**src/rtl/fb_ctrl_pkg.sv**
```systemverilog
// fb_ctrl_pkg: definitions shared by the frame-buffer read-side and write-side
// controllers. These are the FSM state encodings, the default bus widths, and a
// helper that sizes a period-N strobe counter.
package fb_ctrl_pkg;

  localparam int FB_ADDR_WIDTH = 32;
  localparam int FB_DATA_WIDTH = 16;

  typedef enum logic [0:0] {
    ST_WAIT_SOF = 1'b0,
    ST_WRITING  = 1'b1
  } fb_state_t;

  // Bits needed to count 0..period-1. A period of 1 still gets one bit, so
  // the counter register never collapses to zero width.
  function automatic int strobe_cnt_width(input int period);
    return (period > 1) ? $clog2(period) : 1;
  endfunction

endpackage

```
**src/rtl/control_frame_buffer_write_only_if.sv**
```systemverilog
// control_frame_buffer_write_only_if: capture-FIFO pop side and frame-buffer
// write side of the write controller, bundled into one interface.
// The master modport is the controller. The slave modport is the FIFO and
// frame-buffer environment.
interface control_frame_buffer_write_only_if
  import fb_ctrl_pkg::*;
#(
  parameter int ADDR_WIDTH = FB_ADDR_WIDTH,
  parameter int DATA_WIDTH = FB_DATA_WIDTH
) ();

  logic                  fifo_empty_i;
  logic [DATA_WIDTH-1:0] fifo_data_i;
  logic                  fifo_rd_o;
  logic                  wr_o;
  logic [ADDR_WIDTH-1:0] addr_wr_o;
  logic [DATA_WIDTH-1:0] data_wr_o;

  modport master (
    input  fifo_empty_i,
    input  fifo_data_i,
    output fifo_rd_o,
    output wr_o,
    output addr_wr_o,
    output data_wr_o
  );

  modport slave (
    output fifo_empty_i,
    output fifo_data_i,
    input  fifo_rd_o,
    input  wr_o,
    input  addr_wr_o,
    input  data_wr_o
  );

endinterface

```
**src/rtl/fb_strobe_counter.sv**
```systemverilog
// fb_strobe_counter: period-N enable generator. The enable output is high
// whenever the count is zero.
// - hold freezes the count.
// - clear forces the count back to zero, so the next enable comes at once.
// The read-side controller reuses this block.
module fb_strobe_counter
  import fb_ctrl_pkg::*;
#(
  parameter int PERIOD = 1
) (
  input  logic clk,
  input  logic rst,
  input  logic clear,
  input  logic hold,
  output logic enable
);

  localparam int CW = strobe_cnt_width(PERIOD);
  localparam logic [CW-1:0] LAST = CW'(PERIOD - 1);

  logic [CW-1:0] cnt;

  // Count 0..PERIOD-1 and wrap. Clear wins over hold.
  always_ff @(posedge clk or posedge rst) begin
    if (rst) begin
      cnt <= '0;
    end else if (clear) begin
      cnt <= '0;
    end else if (!hold) begin
      cnt <= (cnt == LAST) ? '0 : cnt + CW'(1);
    end
  end

  assign enable = (cnt == '0);

endmodule

```
**src/rtl/control_frame_buffer_write_only.sv**
```systemverilog
// control_frame_buffer_write_only: write-side frame-buffer controller.
// It pops pixels from the camera capture FIFO and writes them into the frame
// buffer, starting each frame at a start-of-frame pulse.
// Optional feature macro: FB_WR_SYNC_ERR_CNT_EN. When defined, it adds
// sync_err_cnt_o, a saturating count of early and late start-of-frame events.
module control_frame_buffer_write_only
  import fb_ctrl_pkg::*;
#(
  parameter int ADDR_WIDTH          = FB_ADDR_WIDTH,
  parameter int DATA_WIDTH          = FB_DATA_WIDTH,
  parameter int FIFO_DEPTH_WIDTH    = 9,
  parameter int WRITE_STROBE_PERIOD = 1
) (
  input  logic                 clk_i,
  input  logic                 reset_i,
  input  logic [15:0]          resolution_width_i,
  input  logic [15:0]          resolution_depth_i,
  input  logic                 frame_start_i,
  control_frame_buffer_write_only_if.master fb_bus,
  output logic                 page_written_once_o,
  output logic                 frame_done_o,
  output logic                 sync_err_o
`ifdef FB_WR_SYNC_ERR_CNT_EN
  ,
  output logic [15:0]          sync_err_cnt_o
`endif
);

  if (WRITE_STROBE_PERIOD < 1 || FIFO_DEPTH_WIDTH < 1) begin : g_param_check
    $error("control_frame_buffer_write_only: WRITE_STROBE_PERIOD and FIFO_DEPTH_WIDTH must be >= 1");
  end

  fb_state_t             state, state_next;
  logic [ADDR_WIDTH-1:0] pointer, pointer_next;
  logic [ADDR_WIDTH-1:0] frame_pixels, total_pixel, tag_addr;
  logic                  frame_empty, strobe_en, pop, pop_write, tag_last;
  logic                  sync_err_next;
  logic                  s1_valid, s1_last;
  logic [ADDR_WIDTH-1:0] s1_addr;

  assign frame_pixels = ADDR_WIDTH'(resolution_width_i) * ADDR_WIDTH'(resolution_depth_i);
  assign total_pixel  = frame_pixels - ADDR_WIDTH'(1);
  assign frame_empty  = (frame_pixels == '0);
  assign tag_last     = (tag_addr == total_pixel);
  assign fb_bus.fifo_rd_o = pop;

  // The strobe phase runs only while the FIFO has data. It is parked at zero
  // outside a frame, so the first pixel of every frame pops immediately.
  fb_strobe_counter #(
    .PERIOD (WRITE_STROBE_PERIOD)
  ) u_strobe (
    .clk    (clk_i),
    .rst    (reset_i),
    .clear  (state == ST_WAIT_SOF),
    .hold   (fb_bus.fifo_empty_i),
    .enable (strobe_en)
  );

  // Next state, pointer update, pop decision and address tag for this cycle.
  always_comb begin
    state_next    = state;
    pointer_next  = pointer;
    tag_addr      = pointer;
    pop           = 1'b0;
    pop_write     = 1'b0;
    sync_err_next = 1'b0;
    case (state)
      ST_WAIT_SOF: begin
        pop = !fb_bus.fifo_empty_i;
        if (frame_start_i && !frame_empty) begin
          pointer_next = '0;
          state_next   = ST_WRITING;
        end
      end
      ST_WRITING: begin
        if (frame_start_i) begin
          tag_addr      = '0;
          sync_err_next = (pointer != '0);
        end
        pointer_next = tag_addr;
        if (!fb_bus.fifo_empty_i && strobe_en) begin
          pop       = 1'b1;
          pop_write = 1'b1;
          if (tag_last) begin
            pointer_next = '0;
            state_next   = ST_WAIT_SOF;
          end else begin
            pointer_next = tag_addr + ADDR_WIDTH'(1);
          end
        end
      end
      default: state_next = ST_WAIT_SOF;
    endcase
  end

  // State register, pixel pointer and the registered sync-error pulse.
  always_ff @(posedge clk_i or posedge reset_i) begin
    if (reset_i) begin
      state      <= ST_WAIT_SOF;
      pointer    <= '0;
      sync_err_o <= 1'b0;
    end else begin
      state      <= state_next;
      pointer    <= pointer_next;
      sync_err_o <= sync_err_next;
    end
  end

  // First pipeline stage: remember which address was popped while the FIFO
  // produces the data one cycle later.
  always_ff @(posedge clk_i or posedge reset_i) begin
    if (reset_i) begin
      s1_valid <= 1'b0;
      s1_addr  <= '0;
      s1_last  <= 1'b0;
    end else begin
      s1_valid <= pop_write;
      s1_addr  <= tag_addr;
      s1_last  <= pop_write & tag_last;
    end
  end

  // Second stage: register the write. The address holds between writes, and
  // the page flag is sticky once a full frame has landed.
  always_ff @(posedge clk_i or posedge reset_i) begin
    if (reset_i) begin
      fb_bus.wr_o         <= 1'b0;
      fb_bus.addr_wr_o    <= '0;
      fb_bus.data_wr_o    <= '0;
      frame_done_o        <= 1'b0;
      page_written_once_o <= 1'b0;
    end else begin
      fb_bus.wr_o  <= s1_valid;
      frame_done_o <= s1_valid & s1_last;
      if (s1_valid) begin
        fb_bus.addr_wr_o <= s1_addr;
        fb_bus.data_wr_o <= fb_bus.fifo_data_i;
      end
      if (s1_valid && s1_last) begin
        page_written_once_o <= 1'b1;
      end
    end
  end

`ifdef FB_WR_SYNC_ERR_CNT_EN
  logic late_armed, late_hit;

  // A completed frame arms the late-SOF detector. The first pixel that shows
  // up before the next start-of-frame counts as one late event.
  assign late_hit = (state == ST_WAIT_SOF) && late_armed && !fb_bus.fifo_empty_i && !frame_start_i;

  // Late-SOF arming and the saturating event counter.
  always_ff @(posedge clk_i or posedge reset_i) begin
    if (reset_i) begin
      late_armed     <= 1'b0;
      sync_err_cnt_o <= '0;
    end else begin
      if (state == ST_WRITING && state_next == ST_WAIT_SOF) begin
        late_armed <= 1'b1;
      end else if (frame_start_i || late_hit) begin
        late_armed <= 1'b0;
      end
      if ((sync_err_next || late_hit) && sync_err_cnt_o != 16'hFFFF) begin
        sync_err_cnt_o <= sync_err_cnt_o + 16'd1;
      end
    end
  end
`endif

endmodule

```
**src/flat_wrapper.sv**
```systemverilog
// flat-port wrapper written by rule: the top's interface ports become plain ports
module control_frame_buffer_write_only_flat import fb_ctrl_pkg::*;
#(
  parameter int ADDR_WIDTH          = FB_ADDR_WIDTH,
  parameter int DATA_WIDTH          = FB_DATA_WIDTH,
  parameter int FIFO_DEPTH_WIDTH    = 9,
  parameter int WRITE_STROBE_PERIOD = 1
)
  (clk_i, reset_i, resolution_width_i, resolution_depth_i, frame_start_i, page_written_once_o, frame_done_o, sync_err_o, fb_bus_fifo_empty_i, fb_bus_fifo_data_i, fb_bus_fifo_rd_o, fb_bus_wr_o, fb_bus_addr_wr_o, fb_bus_data_wr_o);
  control_frame_buffer_write_only_if #(.ADDR_WIDTH(ADDR_WIDTH), .DATA_WIDTH(DATA_WIDTH)) fb_bus_i ();
  input  logic clk_i;
  input  logic reset_i;
  input  logic [15:0] resolution_width_i;
  input  logic [15:0] resolution_depth_i;
  input  logic frame_start_i;
  output logic page_written_once_o;
  output logic frame_done_o;
  output logic sync_err_o;
  input wire logic [$bits(fb_bus_i.fifo_empty_i)-1:0] fb_bus_fifo_empty_i;
  input wire logic [$bits(fb_bus_i.fifo_data_i)-1:0] fb_bus_fifo_data_i;
  output wire logic [$bits(fb_bus_i.fifo_rd_o)-1:0] fb_bus_fifo_rd_o;
  output wire logic [$bits(fb_bus_i.wr_o)-1:0] fb_bus_wr_o;
  output wire logic [$bits(fb_bus_i.addr_wr_o)-1:0] fb_bus_addr_wr_o;
  output wire logic [$bits(fb_bus_i.data_wr_o)-1:0] fb_bus_data_wr_o;
  assign fb_bus_i.fifo_empty_i = fb_bus_fifo_empty_i;
  assign fb_bus_i.fifo_data_i = fb_bus_fifo_data_i;
  assign fb_bus_fifo_rd_o = fb_bus_i.fifo_rd_o;
  assign fb_bus_wr_o = fb_bus_i.wr_o;
  assign fb_bus_addr_wr_o = fb_bus_i.addr_wr_o;
  assign fb_bus_data_wr_o = fb_bus_i.data_wr_o;
  control_frame_buffer_write_only #(.ADDR_WIDTH(ADDR_WIDTH), .DATA_WIDTH(DATA_WIDTH), .FIFO_DEPTH_WIDTH(FIFO_DEPTH_WIDTH), .WRITE_STROBE_PERIOD(WRITE_STROBE_PERIOD)) u_core (.clk_i(clk_i), .reset_i(reset_i), .resolution_width_i(resolution_width_i), .resolution_depth_i(resolution_depth_i), .frame_start_i(frame_start_i), .fb_bus(fb_bus_i), .page_written_once_o(page_written_once_o), .frame_done_o(frame_done_o), .sync_err_o(sync_err_o));
endmodule
```
**config.mk**
```make
export PLATFORM = ihp-sg13g2
export DESIGN_NAME = control_frame_buffer_write_only_flat
export DESIGN_NICKNAME = d
export VERILOG_FILES = /design/src/rtl/fb_ctrl_pkg.sv /design/src/rtl/control_frame_buffer_write_only_if.sv /design/src/rtl/fb_strobe_counter.sv /design/src/rtl/control_frame_buffer_write_only.sv /design/src/flat_wrapper.sv
export SDC_FILE = /design/constraint.sdc
export NUM_CORES = 1
export LEC_CHECK = 0
export BUFFER_PORTS_ARGS = -buffer_cell sg13g2_buf_2
export CAP_MARGIN = 20
export CELL_PAD_IN_SITES_DETAIL_PLACEMENT = 0
export CELL_PAD_IN_SITES_GLOBAL_PLACEMENT = 1
export CORE_ASPECT_RATIO = 0.8
export CORE_MARGIN = 20
export CORE_UTILIZATION = 45
export CTS_CLUSTER_SIZE = 6
export DETAILED_ROUTE_END_ITERATION = 6
export PLACE_DENSITY_LB_ADDON = 0.1
export SLEW_MARGIN = 20
export SYNTH_ARGS = -nofsm -noshare
export SYNTH_HDL_FRONTEND = slang
export SYNTH_SLANG_ARGS = --single-unit
```
**constraint.sdc**
```tcl
create_clock -name clk_i -period 13.3 [get_ports clk_i]
set_input_delay 0 -clock clk_i [delete_from_list [all_inputs] [get_ports clk_i]]
set_output_delay 0 -clock clk_i [all_outputs]
set_load 0.02 [all_outputs]
```
==> impl_metrics.env, run 1 <==
export IMPL_final_nets=3227
export IMPL_cts_sinks=119
export IMPL_wl_um=81100
export IMPL_floorplan_initialDensity=0.458
export IMPL_gp_routability_congestion=0.462
export IMPL_rows=68
export IMPL_cts_hold_buffers=18
export IMPL_worst_path_max_fanout=8
export IMPL_grt_max_degree=17
export IMPL_report_final_hold_viol_count=0
export IMPL_grt_antenna_before_repair=0
export IMPL_pwr_density_cell_nw_per_um2=99.0
export IMPL_hp_class="in2reg"
export IMPL_fin_setup_tns_ps=0
export IMPL_global_route_wire_length_before_repair_um=129000
export IMPL_wl_metal2_um=42600
export IMPL_slew_headroom=0.750
export IMPL_route_metal4_wl_um=2440
export IMPL_io_pin_count=105
export IMPL_grt_overflow_total=0
export IMPL_type_of_origin_of_the_critical_path="primary input"
export IMPL_die_y_um=301
export IMPL_path_delay_family="compound AO/OA/AOI/OAI gates"
export IMPL_synth_top_cells_by_area="sg13g2_dfrbpq_1 15%, sg13g2_xnor2_1 13%, sg13g2_nand2_1 8.5%, sg13g2_o21ai_1 6.2%, sg13g2_xor2_1 5.1%"
export IMPL_cts_tree="done"
export IMPL_finish_instance_area_sq_um=38400
export IMPL_hold_depth=3
export IMPL_violations_in_the_final_reports="max-fanout violations"
export IMPL_timing_worst_slew_pin_value_ps=628
export IMPL_die_w_um=367
export IMPL_highest_metal_layer_used_by_the_detailed_router="Metal5"
export IMPL_cts_root_buf="sg13g2_buf_16"
export IMPL_clock_skew_ps=11.8
export IMPL_routed_via_density=6.50
export IMPL_detail_route_first_pass_iterations=5
export IMPL_cts_post_setup_buffers_inserted=0
export IMPL_sequential_cell_area_sq_um=5830
export IMPL_master_of_the_slowest_instance_on_the_critical_path="sg13g2_a221oi_1"
export IMPL_hpwl_um=67100
export IMPL_clock_pin_slew_worst_setup_and_hold_paths_ps=20
export IMPL_finalWorstPathRequiredPeriod_ps=5820
export IMPL_setup_violations_final=0
export IMPL_worstSetupPathType="in2reg"
export IMPL_flow_area_growth_from_synthesis_pct=0.151
export IMPL_ys_seq_elements=119
export IMPL_buffer_ports_inserted=104
export IMPL_outcome="complete, but fails checks"
export IMPL_power_static_leakage_nw=3000
export IMPL_timing_final_crit_share=0.437
export IMPL_routed_wire_length_per_instance_um=25.5
export IMPL_endpoint_kind="register"
export IMPL_worst_path_stages=32
export IMPL_post_synth_inst_count=3182
export IMPL_post_synthesis_net_count=3234
export IMPL_multi_input_comb_area_sq_um=27300
export IMPL_worstSkewPairLatency_ps=290
export IMPL_peak_supply_drop_mv=4.64
export IMPL_worst_endpoint_required_ps=13460
export IMPL_max_clock_path_buffers=3
export IMPL_placed_area_sq_um=35900
export IMPL_diodes=0
export IMPL_cts_resized_gates=0
export IMPL_area_share_of_the_largest_cell_type_after_synthesis=0.152
export IMPL_max_cap_violations=0
export IMPL_final_layout_size_suffix_gt1_frac=0.0588
export IMPL_pins_over_their_fanout_limit=1
export IMPL_path_buf_inv=8
export IMPL_worstPathArrival_ps=5980
export IMPL_synthesis_yosys_warnings=1
export IMPL_tritoncts_num_buffers=49
export IMPL_syn_area_per_cell_sq_um=12.1
export IMPL_rr_worst_depth=22
export IMPL_detail_route_drc_violations=0
export IMPL_highest_cell_delay_on_the_worst_timing_path_ps=530
export IMPL_dieArea_sq_um=110000
export IMPL_max_clock_freq_mhz=172
export IMPL_syn_area_sq_um=38400
export IMPL_crit_top_cell="sg13g2_buf_1"
export IMPL_grtUsageTotal=0.0942
export IMPL_nFillCells=5309
export IMPL_vias_in_the_first_global_route=20427
export IMPL_portion_of_the_post_synthesis_area_used_by_sequential_elements=0.152
export IMPL_postRouteAntennaNets=0
export IMPL_fp_coreArea_sq_um=83800
export IMPL_post_synth_num_cell_types=38
export IMPL_yosysTopAreaCell="sg13g2_dfrbpq_1"
export IMPL_detailedRoute_firstIterationViolations=961
export IMPL_rsz0062_at_grt="false"
export IMPL_drv_slew=0
export IMPL_dr_wl_metal3_um=36000
export IMPL_ctsHtreeMaxLevel=5
export IMPL_tap_cells=0
export IMPL_detailroute_via_count=20697
state kept, by name (all words and copies together) (netlist names), 16 cells and up:
name                     flops
u_core.s1_addr              32
u_core.pointer              32
u_core.fb_bus.addr_wr_o     32
u_core.fb_bus.data_wr_o     16
where the power goes:
group / switching (mW) / total [mW] / internal [mW]
Clock: 0.175 / 0.712 / 0.534
Combinational: 1.54 / 2.60 / 1.06
Sequential: 0.00271 / 0.495 / 0.492
placed cells by master, fill, tap and decap left out, drive strengths merged:
cell type and count:
a21o 75, a21oi 145, a221oi 41, a22oi 90, and2 130, and3 38
and4 18, buf 340, dfrbpq 119, dlygate4sd3 18, inv 97, mux2 79
nand2 458, nand2b 53, nand3 140, nand3b 22, nand4 119, nor2 207
nor2b 37, nor3 84, nor4 31, o21ai 264, or2 73, or3 27
or4 9, xnor2 332, xor2 136
cells by family (layout without fill, tap and decap cells):
family                 after synthesis  in the layout  share of synthesized area
AND/OR/NAND/NOR                   1446           1446                      0.333
AO/OA/AOI/OAI                      615            615                      0.163
XOR/XNOR                           468            468                      0.177
buffers and inverters              455            455                      0.138
flip-flops                         119            119                      0.152
multiplexers                        79             79                     0.0374
metrics by stage:
stage | cells | setup WS [ps] | power [mW] | util | hold slack (ps)
6_report | 3182 | 7480 | 3.81 | 0.459 | 86.4
5_1_grt | 3182 | 6900 | 4.14 | 0.459 | 99.4
4_1_cts | 3182 | 7570 | 3.81 | 0.459 | 75.1
3_5_place_dp | 3106 | 7310 | 3.09 | 0.428 | 191
3_3_place_gp | 3106 | 7520 | 3.04 | 0.428 | 190
2_1_floorplan | 3182 | 9070 | 2.76 | - | 129
Yosys cell counts, drive strengths merged:
master  instances
or4             9
inv            88
or3            27
xor2          136
xnor2         332
nand2b         53
and3           38
nand2         458
a21o           75
a22oi          90
o21ai         264
nand4         119
dfrbpq        119
or2            73
mux2           79
nor4           31
and2          130
nor2b          37
nor2          207
a221oi         41
nor3           84
buf           367
and4           18
nand3         140
nand3b         22
a21oi         145
path summary, 6_finish.rpt:
check / slack (ps) / from / endpoint
max: 7480 / resolution_width_i[5] / u_core.pointer[12]
min: 90 / frame_start_i / u_core.s1_addr[6]
max reg2reg: 9480 / u_core.pointer[2] / u_core.pointer[31]
min reg2reg: 270 / u_core.s1_last / u_core.frame_done_o
max in group asynchronous: 11720 / reset_i / u_core.fb_bus.data_wr_o[2]
min in group asynchronous: 400 / reset_i / u_core.fb_bus.data_wr_o[12]
worst min-delay path: cells and delay by family:
family	cells	cell delay, ps
buffers and inverters	1	80
and+or+nand+nor	2	220
area by class of cell:
type                    count  share of cell area
flip-flops and latches    119               0.152
clock buffers              49              0.0578
repair buffers            309              0.0675
multi-input cells        2608               0.709
clock inverters             9             0.00127
inverters                  88              0.0125
per-layer routing:
metal,track usage,up-vias
Metal4,0.000501,4
Metal3,0.155,456
Metal2,0.228,9426
Metal5,0,-
Metal1,-,10811
Power figures use the tool's default switching activity.
==> run 2: changes to the inputs <==
==> constraint.sdc (replaced) <==
create_clock -name clk_i -period 5.03 [get_ports clk_i]
set_input_delay 0 -clock clk_i [delete_from_list [all_inputs] [get_ports clk_i]]
set_output_delay 0 -clock clk_i [all_outputs]
set_load 0.02 [all_outputs]
==> run 2 against run 1 <==
  * The flow still finishes with violations (max-fanout violations)
  * Die area did not move
  * Sequential share of layout area down 0.55 points
  * Global-route usage about the same
  * Via count rose by 3.3%
==> impl_metrics.env, run 2 (same netlist as run 1, synthesis figures left out) <==
export IMPL_finalCoreUtilization=0.476
export IMPL_endpoint_kind="register"
export IMPL_wl_um=81900
export IMPL_final_critical_path_setup_slack_ps=389
export IMPL_worstSetupPathType="in2reg"
export IMPL_fp_coreArea_sq_um=83800
export IMPL_pwr_density_cell_nw_per_um2=263
export IMPL_max_cap_violations=0
export IMPL_flow_area_growth_from_synthesis_pct=3.92
export IMPL_postRouteAntennaNets=0
export IMPL_worstReg2RegEnd="u_core.pointer[31]"
export IMPL_crit_top_cell="sg13g2_nand3_1"
export IMPL_grt_overflow_total=0
export IMPL_hold_path_end="u_core.pointer[6]"
export IMPL_ctsHtreeMaxLevel=5
export IMPL_tap_cells=0
export IMPL_gp_routability_congestion=0.495
export IMPL_vias_in_the_first_global_route=20270
export IMPL_timing_final_crit_share=0.923
export IMPL_worstSkewPairLatency_ps=290
export IMPL_finalWorstPathRequiredPeriod_ps=4640
export IMPL_hold_path_startpoint="frame_start_i"
export IMPL_setup_violations_final=0
export IMPL_outcome="complete, but fails checks"
export IMPL_die_y_um=301
export IMPL_cellInternalPower_mw=5.80
export IMPL_leading_cell_type_in_the_layout_fill_and_taps_excluded="sg13g2_nand2_1"
export IMPL_hpwl_um=68200
export IMPL_grt_antenna_before_repair=0
export IMPL_placedCellCount=3178
export IMPL_detailroute_via_count=21374
export IMPL_highest_cell_delay_on_the_worst_timing_path_ps=280
export IMPL_pwr_share_seq=0.125
export IMPL_final_layout_size_suffix_gt1_frac=0.0805
export IMPL_violations_in_the_final_reports="max-fanout violations"
export IMPL_clock_skew_ps=17.7
export IMPL_pre_cts_ws_ps=-19.7
export IMPL_worst_path_max_fanout=8
export IMPL_worst_r2r_setup_slack_ps=1200
export IMPL_slew_headroom=0.854
export IMPL_detail_route_drc_violations=0
export IMPL_floorplan_initialDensity=0.458
export IMPL_diodes=0
export IMPL_global_route_wire_length_before_repair_um=129000
export IMPL_regToRegStartpoint="u_core.pointer[2]"
export IMPL_final_instance_count_excl_fill=3317
export IMPL_max_clock_path_buffers=3
export IMPL_detailedRoute_firstIterationViolations=998
export IMPL_drv_slew=0
export IMPL_report_final_hold_viol_count=0
export IMPL_buffer_ports_inserted=104
export IMPL_clock_pin_slew_worst_setup_and_hold_paths_ps=20
export IMPL_master_of_the_slowest_instance_on_the_critical_path="sg13g2_nand3_1"
export IMPL_final_nets=3362
export IMPL_tritoncts_num_buffers=49
export IMPL_die_w_um=367
export IMPL_nFillCells=5175
export IMPL_clock_power_share=0.178
export IMPL_largest_registers_in_the_final_layout="u_core.fb_bus.addr_wr_o: 32 flops, u_core.pointer: 32 flops, u_core.s1_addr: 32 flops"
export IMPL_p_comb_frac=0.697
export IMPL_max_clock_freq_mhz=215
export IMPL_commonest_non_fill_non_tap_cells_in_the_layout="449 x sg13g2_nand2_1, 332 x sg13g2_xnor2_1, 264 x sg13g2_o21ai_1, 251 x sg13g2_buf_1, 201 x sg13g2_nor2_1"
export IMPL_detail_route_first_pass_iterations=5
export IMPL_peak_supply_drop_mv=26.7
export IMPL_hold_depth=4
export IMPL_placed_area_sq_um=36800
export IMPL_routed_wire_length_per_instance_um=24.7
export IMPL_power_static_leakage_nw=2940
export IMPL_total_power_mw=10.5
export IMPL_grt_max_degree=17
export IMPL_timing_worst_slew_pin_value_ps=366
export IMPL_rows=68
export IMPL_pins_over_their_fanout_limit=1
export IMPL_cts_root_buf="sg13g2_buf_16"
export IMPL_hp_class="in2reg"
export IMPL_cts_sinks=119
export IMPL_worstPathArrival_ps=4790
export IMPL_io_pin_count=105
export IMPL_rr_worst_depth=22
export IMPL_finish_instance_area_sq_um=39900
export IMPL_grtUsageTotal=0.0946
export IMPL_worst_endpoint_required_ps=5180
export IMPL_type_of_origin_of_the_critical_path="primary input"
export IMPL_p_switching_mw=4.68
export IMPL_dieArea_sq_um=110000
export IMPL_sw_frac_of_total=0.447
export IMPL_cts_tree="done"
export IMPL_routed_via_density=6.44
run 2: cell types whose count changed in the layout (fill, tap and decap cells not counted), moves of 4 or more:
| cell | previous run | this run |
|---|---|---|
| sg13g2_a21oi_2 | 7 | 11 |
| sg13g2_buf_4 | 0 | 12 |
| sg13g2_a21oi_1 | 138 | 134 |
| sg13g2_buf_8 | 0 | 15 |
| sg13g2_buf_2 | 104 | 148 |
| sg13g2_buf_1 | 187 | 251 |
run 2: power groups by stage:
| stage | combinational (mW) | sequential [mW] | clock, mW |
|---|---|---|---|
| 2_1_floorplan | 5.97 | 1.33 | 0 |
| 3_3_place_gp | 6.86 | 1.32 | 0 |
| 3_5_place_dp | 7.00 | 1.32 | 0 |
| 4_1_cts | 7.04 | 1.31 | 1.88 |
| 5_1_grt | 8.14 | 1.31 | 1.94 |
| 6_report | 7.31 | 1.31 | 1.87 |
run 2: worst max-delay path by stage:
stage / from / endpoint / cells after the start
after floorplan: resolution_width_i[5] / u_core.pointer[22] / 35
after global placement: resolution_width_i[2] / u_core.pointer[27] / 32
after detailed placement: resolution_depth_i[8] / u_core.pointer[11] / 33
after CTS: resolution_depth_i[8] / u_core.pointer[22] / 33
after global routing: resolution_depth_i[7] / u_core.pointer[22] / 32
final: resolution_width_i[6] / u_core.pointer[22] / 32
run 2: metal layers:
layer	global-route usage	routed length [um]
Metal5	0	68
Metal4	0.00316	3410
Metal3	0.147	34500
Metal2	0.238	43900
run 2: final cells by class:
class / instances / area, sq um / area share
repair buffers: 444 / 3990 / 0.0999
multi-input cells: 2608 / 27300 / 0.685
clock buffers: 49 / 2220 / 0.0557
flip-flops and latches: 119 / 5830 / 0.146
clock inverters: 9 / 49.0 / 0.00123
inverters: 88 / 481 / 0.0121
run 2: critical path: cells and delay by family:
kind	cells	cell delay (ps)
buffers and inverters	7	870
muxes	1	190
and+or+nand+nor	15	2200
xor gates and xnor gates	5	960
AOI/OAI and AO/OA	4	560
run 2: through the flow:
stage | TNS (ps) | hold slack [ps]
2_1_floorplan | 0 | 129
3_3_place_gp | 0 | 190
3_5_place_dp | -137 | 189
4_1_cts | 0 | 54.8
5_1_grt | -47.1 | 74.8
6_report | 0 | 89.6
run 2: timing repair:
action | CTS | global route
endpoints found under the hold margin | 20 | 0
hold buffers | 18 | 0
resized for setup | 0 | 13
endpoints found under the setup margin | 0 | 34
setup buffers | 0 | 63
==> run 3: changes to the inputs <==
--- a/config.mk
+++ b/config.mk
@@ -18,4 +18,5 @@
 export SLEW_MARGIN = 20
 export SYNTH_ARGS = -nofsm -noshare
 export SYNTH_HDL_FRONTEND = slang
+export SYNTH_HIERARCHICAL = 1
 export SYNTH_SLANG_ARGS = --single-unit
==> run 3 against run 2 <==
  * The run now ends clean
  * Hold slack improved by 22 ps
  * Routed wire length down 0.27%
  * Fmax grew 0.16%
  * Clock-buffer cell count down 8
  * Via count fell by 1.3%
  * Design area decreased by 1.7%
  * Sequential cell count did not move
  * Synthesized area decreased by 5.4%
  * Synthesized cell count fell by 2.3%
  * Sequential power about the same
  * Largest power group unchanged
==> impl_metrics.env, run 3 <==
export IMPL_clock_pin_slew_worst_setup_and_hold_paths_ps=20
export IMPL_portion_of_the_post_synthesis_area_used_by_sequential_elements=0.160
export IMPL_slew_headroom=0.826
export IMPL_ctsHtreeMaxLevel=5
export IMPL_detailroute_via_count=21091
export IMPL_final_instance_count_excl_fill=3304
export IMPL_netlist_top_cells_count="452 x sg13g2_nand2_1, 336 x sg13g2_xnor2_1, 257 x sg13g2_o21ai_1"
export IMPL_type_of_origin_of_the_critical_path="primary input"
export IMPL_worstSetupEndpoint="u_core/pointer[25]"
export IMPL_rows=66
export IMPL_final_layout_size_suffix_gt1_frac=0.0808
export IMPL_wl_metal2_um=42100
export IMPL_dieArea_sq_um=105000
export IMPL_hp_class="in2reg"
export IMPL_ys_seq_elements=119
export IMPL_buffer_ports_inserted=104
export IMPL_post_synth_inst_count=3108
export IMPL_finalCoreUtilization=0.495
export IMPL_die_w_um=358
export IMPL_post_synth_num_cell_types=40
export IMPL_synth_top_cells_by_area="sg13g2_dfrbpq_1 16%, sg13g2_xnor2_1 13%, sg13g2_nand2_1 9.0%, sg13g2_o21ai_1 6.4%, sg13g2_xor2_1 4.9%"
export IMPL_flow_area_growth_from_synthesis_pct=7.93
export IMPL_pwr_density_cell_nw_per_um2=264
export IMPL_cts_root_buf="sg13g2_buf_16"
export IMPL_nFillCells=4866
export IMPL_worstSkewPairLatency_ps=250
export IMPL_detail_route_first_pass_iterations=5
export IMPL_power_static_leakage_nw=2680
export IMPL_route_metal4_wl_um=2830
export IMPL_tritoncts_num_buffers=41
export IMPL_diodes=0
export IMPL_ys_flop_type="sg13g2_dfrbpq_1"
export IMPL_max_cap_violations=0
export IMPL_max_clock_freq_mhz=216
export IMPL_floorplan_initialDensity=0.459
export IMPL_clock_skew_ps=3.41
export IMPL_peak_supply_drop_mv=26.8
export IMPL_report_final_hold_viol_count=0
export IMPL_synthMostInstantiatedCell="sg13g2_nand2_1"
export IMPL_regToRegStartpoint="u_core/pointer[1]"
export IMPL_fp_coreArea_sq_um=79200
export IMPL_hpwl_um=67300
export IMPL_dr_wl_metal3_um=36800
export IMPL_worst_endpoint_required_ps=5160
export IMPL_routed_via_density=6.38
export IMPL_max_clock_path_buffers=3
export IMPL_rr_worst_depth=20
export IMPL_detail_route_drc_violations=0
export IMPL_finalWorstPathRequiredPeriod_ps=4630
export IMPL_vias_in_the_first_global_route=20432
export IMPL_worstReg2RegEnd="u_core/pointer[31]"
export IMPL_postRouteAntennaNets=0
export IMPL_grt_overflow_total=0
export IMPL_yosysTopAreaCell="sg13g2_dfrbpq_1"
export IMPL_syn_area_sq_um=36300
export IMPL_cts_tree="done"
export IMPL_largest_registers_in_the_final_layout="u_core/fb_bus.addr_wr_o: 32 flops, u_core/pointer: 32 flops, u_core/s1_addr: 32 flops"
export IMPL_grt_max_degree=9
export IMPL_synthesis_yosys_warnings=5
export IMPL_routed_wire_length_per_instance_um=24.7
export IMPL_worst_r2r_setup_slack_ps=800
export IMPL_io_pin_count=105
export IMPL_timing_worst_slew_pin_value_ps=437
export IMPL_endpoint_kind="register"
export IMPL_die_y_um=294
export IMPL_detailedRoute_firstIterationViolations=959
export IMPL_crit_path_start="resolution_depth_i[6]"
export IMPL_master_of_the_slowest_instance_on_the_critical_path="sg13g2_and4_1"
export IMPL_drv_slew=0
export IMPL_total_power_mw=10.4
export IMPL_gp_routability_congestion=0.490
export IMPL_worst_path_max_fanout=8
export IMPL_highest_cell_delay_on_the_worst_timing_path_ps=250
export IMPL_commonest_non_fill_non_tap_cells_in_the_layout="447 x sg13g2_nand2_1, 336 x sg13g2_xnor2_1, 292 x sg13g2_buf_1, 257 x sg13g2_o21ai_1, 173 x sg13g2_nor2_1"
export IMPL_global_route_wire_length_before_repair_um=128000
export IMPL_grtUsageTotal=0.0980
export IMPL_setup_violations_final=0
export IMPL_leading_cell_type_in_the_layout_fill_and_taps_excluded="sg13g2_nand2_1"
export IMPL_placed_area_sq_um=36100
export IMPL_syn_area_per_cell_sq_um=11.7
export IMPL_timing_final_crit_share=0.921
export IMPL_worstPathArrival_ps=4760
export IMPL_pins_over_their_fanout_limit=0
export IMPL_outcome="completed"
export IMPL_final_nets=3349
export IMPL_cts_sinks=119
export IMPL_wl_um=81700
export IMPL_worstSetupPathType="in2reg"
export IMPL_post_synthesis_net_count=3160
export IMPL_whs_ps=112
export IMPL_placedCellCount=3131
export IMPL_area_share_of_the_largest_cell_type_after_synthesis=0.160
export IMPL_grt_antenna_before_repair=0
export IMPL_tap_cells=0
export IMPL_finish_instance_area_sq_um=39200
-- run 3: cell count changes in the layout (fill, tap and decap cells not counted), moves of 10 or more --
| cell | previous run | this run |
|---|---|---|
| sg13g2_buf_1 | 251 | 292 |
| sg13g2_or2_1 | 70 | 80 |
| sg13g2_nand3_1 | 140 | 106 |
| sg13g2_nor3_1 | 78 | 56 |
| sg13g2_inv_1 | 96 | 113 |
| sg13g2_nand4_1 | 119 | 98 |
| sg13g2_nor4_1 | 27 | 39 |
| sg13g2_xor2_1 | 136 | 122 |
| sg13g2_nor2_1 | 201 | 173 |
| sg13g2_nand2b_1 | 53 | 69 |
| sg13g2_buf_2 | 148 | 169 |
| sg13g2_a21oi_1 | 134 | 159 |
-- run 3: metal layers --
metal | part of all wire | up-vias | global-route usage
Metal5 | 0.00037 | - | 0
Metal4 | 0.035 | 10 | 0.00334
Metal3 | 0.45 | 553 | 0.162
Metal2 | 0.51 | 9603 | 0.234
Metal1 | - | 10925 | -
-- run 3: worst min path at each step --
| stage | startpoint | endpoint | slack [ps] | depth (start not counted) |
|---|---|---|---|---|
| after floorplan | fb_bus_fifo_empty_i | fb_bus_fifo_rd_o | 60 | 1 |
| after global placement | fb_bus_fifo_data_i[15] | u_core/fb_bus.data_wr_o[15] | 190 | 2 |
| after detailed placement | fb_bus_fifo_data_i[5] | u_core/fb_bus.data_wr_o[5] | 190 | 2 |
| after CTS | frame_start_i | u_core/pointer[13] | 70 | 4 |
| after global routing | fb_bus_fifo_empty_i | u_core/pointer[8] | 110 | 5 |
| final | frame_start_i | u_core/pointer[13] | 110 | 4 |
-- run 3: worst max-delay path, delay by kind of cell --
kind                      cells  cell delay, ps
xor gates and xnor gates      6             940
buffers and inverters         8            1170
AOI/OAI and AO/OA             6             890
and+or+nand+nor              13            1750
-- run 3: layout make-up --
class                   instances  area, sq um  area share
inverters                     105          573      0.0146
multi-input cells            2538        26700       0.681
clock buffers                  41         1860      0.0474
flip-flops and latches        119         5830       0.149
tie cells                       1         7.26    0.000185
clock inverters                 9         49.0     0.00125
repair buffers                491         4190       0.107
-- run 3: cells by family (layout without fill, tap and decap cells) --
logic type / count (synthesis) / count (layout) / synth area share
xor gates and xnor gates: 458 / 458 / 0.183
and+or+nand+nor: 1354 / 1354 / 0.327
muxes: 82 / 82 / 0.0410
AOI/OAI and AO/OA: 644 / 644 / 0.181
DFF: 119 / 119 / 0.160
other: 1 / 1 / 0.000200
buffers and inverters: 450 / 646 / 0.108
-- run 3: repair_timing --
item	in CTS	in global routing
setup buffers	0	107
gates resized for setup	0	30
hold buffers	16	0
endpoints found under the hold margin	16	0
setup endpoints to repair	0	34
-- run 3: metrics by stage --
stage                     worst slack (ps)  setup TNS (ps)
after global routing                 -62.4            -461
after floorplan                        575               0
after CTS                              201               0
final                                  396               0
after detailed placement             -71.7            -280
after global placement                25.3               0
-- run 3: power by group --
part	internal (mW)	switching, mW	total (mW)
Combinational	3.20	4.24	7.44
Sequential	1.31	0.00904	1.32
Clock	1.19	0.412	1.60
Total	5.69	4.66	10.4
